### src/rtl/muldiv_pkg.sv
// Shared definitions for the EXE-stage HI/LO arithmetic unit:
// op encodings, FSM states and the divide iteration count.
package muldiv_pkg;

    localparam logic [2:0] OP_MULT  = 3'd0;
    localparam logic [2:0] OP_MULTU = 3'd1;
    localparam logic [2:0] OP_DIV   = 3'd2;
    localparam logic [2:0] OP_DIVU  = 3'd3;
    localparam logic [2:0] OP_MTHI  = 3'd4;
    localparam logic [2:0] OP_MTLO  = 3'd5;

    typedef enum logic [1:0] {
        S_IDLE,
        S_MUL,
        S_DIV
    } state_e;

    // W quotient-bit iterations plus one sign-fixup cycle.
    function automatic int div_cycles(input int w);
        return w + 1;
    endfunction

endpackage

### src/rtl/muldiv_div_core.sv
// Restoring divider on unsigned magnitudes: one quotient bit per cycle,
// W iterations after load, last_o high once the result is stable.
module muldiv_div_core
    import muldiv_pkg::*;
#(
    parameter int W = 32
) (
    input  logic         clk,
    input  logic         rst,
    input  logic         load_i,
    input  logic [W-1:0] dividend_i,
    input  logic [W-1:0] divisor_i,
    output logic [W-1:0] quot_o,
    output logic [W-1:0] rem_o,
    output logic         last_o
);

    localparam int CW = $clog2(div_cycles(W));

    logic [W-1:0]  quot_q, quot_d;
    logic [W-1:0]  rem_q, rem_d;
    logic [W-1:0]  dvsr_q, dvsr_d;
    logic [CW-1:0] cnt_q, cnt_d;
    logic [W:0]    rem_sh;
    logic [W:0]    diff;
    logic          ge;

    // A zero divisor always "fits", giving an all-ones quotient and |a| as remainder.
    always_comb begin
        rem_sh = {rem_q, quot_q[W-1]};
        diff   = rem_sh - {1'b0, dvsr_q};
        ge     = ~diff[W];
        quot_d = quot_q;
        rem_d  = rem_q;
        dvsr_d = dvsr_q;
        cnt_d  = cnt_q;
        if (load_i) begin
            quot_d = dividend_i;
            rem_d  = '0;
            dvsr_d = divisor_i;
            cnt_d  = '0;
        end else if (cnt_q != CW'(W)) begin
            rem_d  = ge ? diff[W-1:0] : rem_sh[W-1:0];
            quot_d = {quot_q[W-2:0], ge};
            cnt_d  = cnt_q + 1'b1;
        end
    end

    // NOTE: sequential state uses non-blocking assignments so every register
    // samples the pre-edge values, independent of statement order.
    always_ff @(posedge clk) begin
        if (rst) begin
            quot_q <= '0;
            rem_q  <= '0;
            dvsr_q <= '0;
            cnt_q  <= CW'(W);
        end else begin
            quot_q <= quot_d;
            rem_q  <= rem_d;
            dvsr_q <= dvsr_d;
            cnt_q  <= cnt_d;
        end
    end

    assign quot_o = quot_q;
    assign rem_o  = rem_q;
    assign last_o = (cnt_q == CW'(W));

endmodule

### src/rtl/exe_muldiv.sv
// EXE-stage HI/LO unit: pipelined multiply, iterative divide, MTHI/MTLO,
// with cancel for pipeline flushes. Owns the architectural HI/LO registers.
module exe_muldiv
    import muldiv_pkg::*;
#(
    parameter int W          = 32,
    parameter int MUL_STAGES = 2
) (
    input  logic         clk,
    input  logic         rst,
    input  logic         start,
    input  logic [2:0]   op,
    input  logic [W-1:0] a,
    input  logic [W-1:0] b,
    input  logic         cancel,
    output logic         busy,
    output logic         done,
    output logic         dbz,
    output logic [W-1:0] hi,
    output logic [W-1:0] lo
);

    state_e                state_q, state_d;
    logic [W-1:0]          hi_q, hi_d, lo_q, lo_d;
    logic                  done_q, done_d, dbz_q, dbz_d;
    logic [MUL_STAGES-1:0] mul_vld_q, mul_vld_d;
    logic [2*W-1:0]        mul_a_q, mul_b_q, mul_prod;
    logic                  div_qneg_q, div_rneg_q, div_bz_q;
    logic                  accept, is_mul, is_div, is_signed;
    logic [W-1:0]          a_mag, b_mag, div_quot, div_rem;
    logic                  div_last;

    always_comb begin
        accept    = start & ~cancel & (state_q == S_IDLE);
        is_mul    = (op == OP_MULT) || (op == OP_MULTU);
        is_div    = (op == OP_DIV)  || (op == OP_DIVU);
        is_signed = (op == OP_MULT) || (op == OP_DIV);
        a_mag     = (is_signed && a[W-1]) ? -a : a;
        b_mag     = (is_signed && b[W-1]) ? -b : b;
        mul_prod  = mul_a_q * mul_b_q;
    end

    // NOTE: every always_comb output gets a default first so no path can
    // leave it unassigned and infer a latch.
    always_comb begin
        state_d   = state_q;
        hi_d      = hi_q;
        lo_d      = lo_q;
        done_d    = 1'b0;
        dbz_d     = 1'b0;
        mul_vld_d = mul_vld_q << 1;
        case (state_q)
            S_IDLE: begin
                if (accept) begin
                    if (is_mul) begin
                        state_d      = S_MUL;
                        mul_vld_d[0] = 1'b1;
                    end else if (is_div) begin
                        state_d = S_DIV;
                    end else if (op == OP_MTHI) begin
                        hi_d   = a;
                        done_d = 1'b1;
                    end else if (op == OP_MTLO) begin
                        lo_d   = a;
                        done_d = 1'b1;
                    end
                end
            end
            S_MUL: begin
                if (cancel) begin
                    state_d   = S_IDLE;
                    mul_vld_d = '0;
                end else if (mul_vld_q[MUL_STAGES-1]) begin
                    state_d      = S_IDLE;
                    {hi_d, lo_d} = mul_prod;
                    done_d       = 1'b1;
                end
            end
            S_DIV: begin
                if (cancel) begin
                    state_d = S_IDLE;
                end else if (div_last) begin
                    state_d = S_IDLE;
                    lo_d    = div_qneg_q ? -div_quot : div_quot;
                    hi_d    = div_rneg_q ? -div_rem : div_rem;
                    done_d  = 1'b1;
                    dbz_d   = div_bz_q;
                end
            end
            default: state_d = S_IDLE;
        endcase
    end

    always_ff @(posedge clk) begin
        if (rst) begin
            state_q   <= S_IDLE;
            hi_q      <= '0;
            lo_q      <= '0;
            done_q    <= 1'b0;
            dbz_q     <= 1'b0;
            mul_vld_q <= '0;
        end else begin
            state_q   <= state_d;
            hi_q      <= hi_d;
            lo_q      <= lo_d;
            done_q    <= done_d;
            dbz_q     <= dbz_d;
            mul_vld_q <= mul_vld_d;
        end
    end

    // NOTE: operand/sign registers are only read while their op is in flight,
    // so they carry no reset; the control path above is what reset must clear.
    always_ff @(posedge clk) begin
        if (accept && is_mul) begin
            mul_a_q <= is_signed ? {{W{a[W-1]}}, a} : {{W{1'b0}}, a};
            mul_b_q <= is_signed ? {{W{b[W-1]}}, b} : {{W{1'b0}}, b};
        end
        if (accept && is_div) begin
            div_qneg_q <= is_signed & (a[W-1] ^ b[W-1]);
            div_rneg_q <= is_signed & a[W-1];
            div_bz_q   <= (b == '0);
        end
    end

    muldiv_div_core #(.W(W)) u_div_core (
        .clk        (clk),
        .rst        (rst),
        .load_i     (accept & is_div),
        .dividend_i (a_mag),
        .divisor_i  (b_mag),
        .quot_o     (div_quot),
        .rem_o      (div_rem),
        .last_o     (div_last)
    );

    assign busy = (state_q != S_IDLE);
    assign done = done_q;
    assign dbz  = dbz_q;
    assign hi   = hi_q;
    assign lo   = lo_q;

endmodule

### config.mk
export PLATFORM = ihp-sg13g2
export DESIGN_NAME = exe_muldiv
export DESIGN_NICKNAME = d
export VERILOG_FILES = /design/src/rtl/muldiv_pkg.sv /design/src/rtl/muldiv_div_core.sv /design/src/rtl/exe_muldiv.sv
export SDC_FILE = /design/constraint.sdc
export NUM_CORES = 2
export LEC_CHECK = 0
export ABC_AREA = 1
export BUFFER_PORTS_ARGS = -buffer_cell sg13g2_buf_2
export CAP_MARGIN = 5
export CORE_MARGIN = 35
export CORE_UTILIZATION = 25
export CTS_CLUSTER_DIAMETER = 200
export DETAILED_ROUTE_END_ITERATION = 10
export GPL_TIMING_DRIVEN = 0
export PLACE_DENSITY = 0.5
export SYNTH_ARGS = -nofsm -noshare
export SYNTH_HDL_FRONTEND = slang
export SYNTH_SLANG_ARGS = --single-unit
### constraint.sdc
create_clock -name clk -period 12.42 [get_ports clk]
set_clock_uncertainty 0.15 [all_clocks]
set_input_delay 0.621 -clock clk [delete_from_list [all_inputs] [get_ports clk]]
set_output_delay 0.621 -clock clk [all_outputs]
set_load 0.01 [all_outputs]
==> impl_metrics.ini <==
[floorplan]
taps = 0
die-area_um2 = 523000
rows = 172
die-width_um = 723
ioPinCount = 138
core_area_um2 = 425000
start_util_pct = 25.1
die_y_um = 723

[drt]
routed_wl_um = 328000
dr.pass1.iters = 5
via_count = 62200
vias_per_cell = 5.81
drc_errors = 0
drt_iter0_drc = 3243
detail_route.wl_per_cell_um = 30.6
postRouteAntennaNets = 0

[worst_setup_path]
rr_worst_depth = 47
cp_num_buf_inv = 20
cp-startpoint = mul_b_q[10]
endpoint_kind = flop
start_kind = flop
r2r_start = mul_b_q[10]
cpMostUsedCell = buf_1
cp.arrival_ns = 6.97
path_depth = 47
cp_top_family = buffers and inverters
worst-path-max-fanout = 8
critPathRequiredTime_ns = 12.44
ff2ff_setup_slack_ns = 5.47
r2r-end = hi[30]
crit_end = hi[30]
crit_type = flop to flop
max_stage_delay_ns = 0.28
cp_slowest_cell = nand2b_1

[grt]
grt_pass1_vias = 60100
grt_max_degree = 9
grt_pass1_wl_um = 461000
grt_overflow = 0
grtUsageTotal_pct = 7.77
antenna_found_initial = 42

[finish]
drive_above_1_share_pct = 5.60
fillers = 30400
nNetsFinal = 10800
syn2layout_area_growth_pct = 6.66

[logic_synthesis]
synth.top_cell.area_share_pct = 17.1
syn_avg_cell_area_um2 = 10.7
post-synth-top-count-cell = nand2_1
synth.top_cells.by_count = nand2_1, xor2_1, inv_1
synth-main-ff-cell = dfrbpq_1
synth_seq_area_share_pct = 11.1
synth_seq_cells = 241
synthesis.area_um2 = 107000
ys_top_cells_by_area = xor2_1, xnor2_1, nand2_1, dfrbpq_1, a21oi_1
syn-instance-count = 9972
yosys_warnings = 1
synth.distinct_cells = 35
synth_area_leader_cell = xor2_1

[place]
numPortBuffers = 108
place_hpwl_um = 291000
gp_congestion = 0.485

[clock_tree]
ctsLongestPathBuffers = 3
holdBufCountCts = 0
cts-htree-levels = 3
clk_pin_slew_ns = 0.03
postCtsSetupRepairBufs = 0
clkLatencyLatePin_ns = 0.31
cts-root-buf = buf_16
ctsResizeCount = 0
cts_buffers = 41
cts_tree = done
cts.sinks = 241

[sta]
slew_headroom_pct = 60.6
drv_fanout = 0
fin_crit_sh_pct = 56.0
hold_viol_final = 0
rsz0062_at_grt = false
setup_violations = 0
tns_ns = 0
tightest_slew_ns = 0.988
fin_crit_ns = 6.95
fmax_mhz = 144
finalMaxSlewViolations = 0

[min_path]
hold_path.class = flop to flop
hp-start = mul_vld_q[0]
hold_path_depth = 2

[outcome]
outcome = finished, final reports clean

[flow_run]
cap_violations = 0
## worst min-delay path by stage
stage                   endpoint
global route        mul_vld_q[1]
global placement    mul_vld_q[1]
CTS                 mul_vld_q[1]
finish              mul_vld_q[1]
detailed placement  mul_vld_q[1]
floorplan           mul_vld_q[1]
## cell usage in the layout (no fill, tap or decap), types with 19 or more instances in the layout
cell type / netlist / final
and2_1: 343 / 343
nor2_1: 836 / 836
xor2_1: 1257 / 1257
nand2_2: 192 / 192
dfrbpq_1: 241 / 241
buf_8: 29 / 31
nor3_1: 132 / 132
buf_2: 128 / 236
xnor2_1: 947 / 947
and3_1: 19 / 19
inv_1: 979 / 980
buf_4: 31 / 31
nand2b_1: 342 / 342
nand3b_1: 39 / 39
a21oi_1: 860 / 860
nand2_1: 1734 / 1734
buf_1: 381 / 712
nand3_1: 280 / 280
a221oi_1: 52 / 52
tiehi: 1 / 241
buf_16: 18 / 60
a22oi_1: 125 / 125
a21o_1: 293 / 293
o21ai_1: 463 / 463
nor2b_1: 174 / 174
## per-stage QoR
step | instance area [µm²] | setup WS (ns) | utilization, % | instances | hold WS [ns]
finish | 114000 | 5.47 | 26.8 | 10700 | 0.104
floorplan | 109000 | 7.38 | - | 10200 | 0.0937
detailed placement | 112000 | 5.41 | 26.3 | 10700 | 0.0996
CTS | 114000 | 5.42 | 26.8 | 10700 | 0.107
global route | 114000 | 4.71 | 26.8 | 10700 | 0.125
global placement | 109000 | 6.33 | 25.8 | 10300 | 0.0990
## registers in the layout, indices dropped and copies added, names as in the netlist, 2 cells and up
signal	flops
hi	32
lo	32
mul_a_q	33
mul_b_q	33
mul_vld_q	2
state_q	2
u_div_core.cnt_q	6
u_div_core.dvsr_q	32
u_div_core.quot_o	32
u_div_core.rem_o	32
## worst min-delay path, cell delays in order (launching register included)
cell and delay [ns]:
dfrbpq_1 0.16, nand2_1 0.03, a21oi_1 0.03
## metal layers
| layer | track usage [%] | vias up | routed length [µm] |
|---|---|---|---|
| Metal1 | - | 32500 | - |
| Metal4 | 0.284 | 84 | 13500 |
| Metal5 | 0 | - | 820 |
| Metal3 | 13.9 | 1444 | 157000 |
| Metal2 | 17.2 | 28100 | 157000 |
## logic make-up after synthesis
kind of cell    Yosys count  synth area share (%)
compound gates         1802                  16.8
xor+xnor               2204                  30.0
buf+inv                1580                  10.6
flops                   241                  11.1
mux                       9                 0.153
other cells               1               0.00680
simple gates           4135                  31.4
## cell type report
type	count	area, µm²	share of cell area [%]
Multi-Input combinational cell	8150	83600	73.4
Clock inverter	2	12.7	0.0112
Timing Repair Buffer	439	3380	2.97
Tie cell	241	1750	1.54
Sequential cell	241	11800	10.4
Antenna cell	4	21.8	0.0191
Buffer	587	5880	5.16
Inverter	993	5430	4.77
Clock buffer	44	1950	1.71
Power is left out: the tool's default activity adds up to more than one toggle a clock period on the data nets, which glitch-free logic cannot reach.
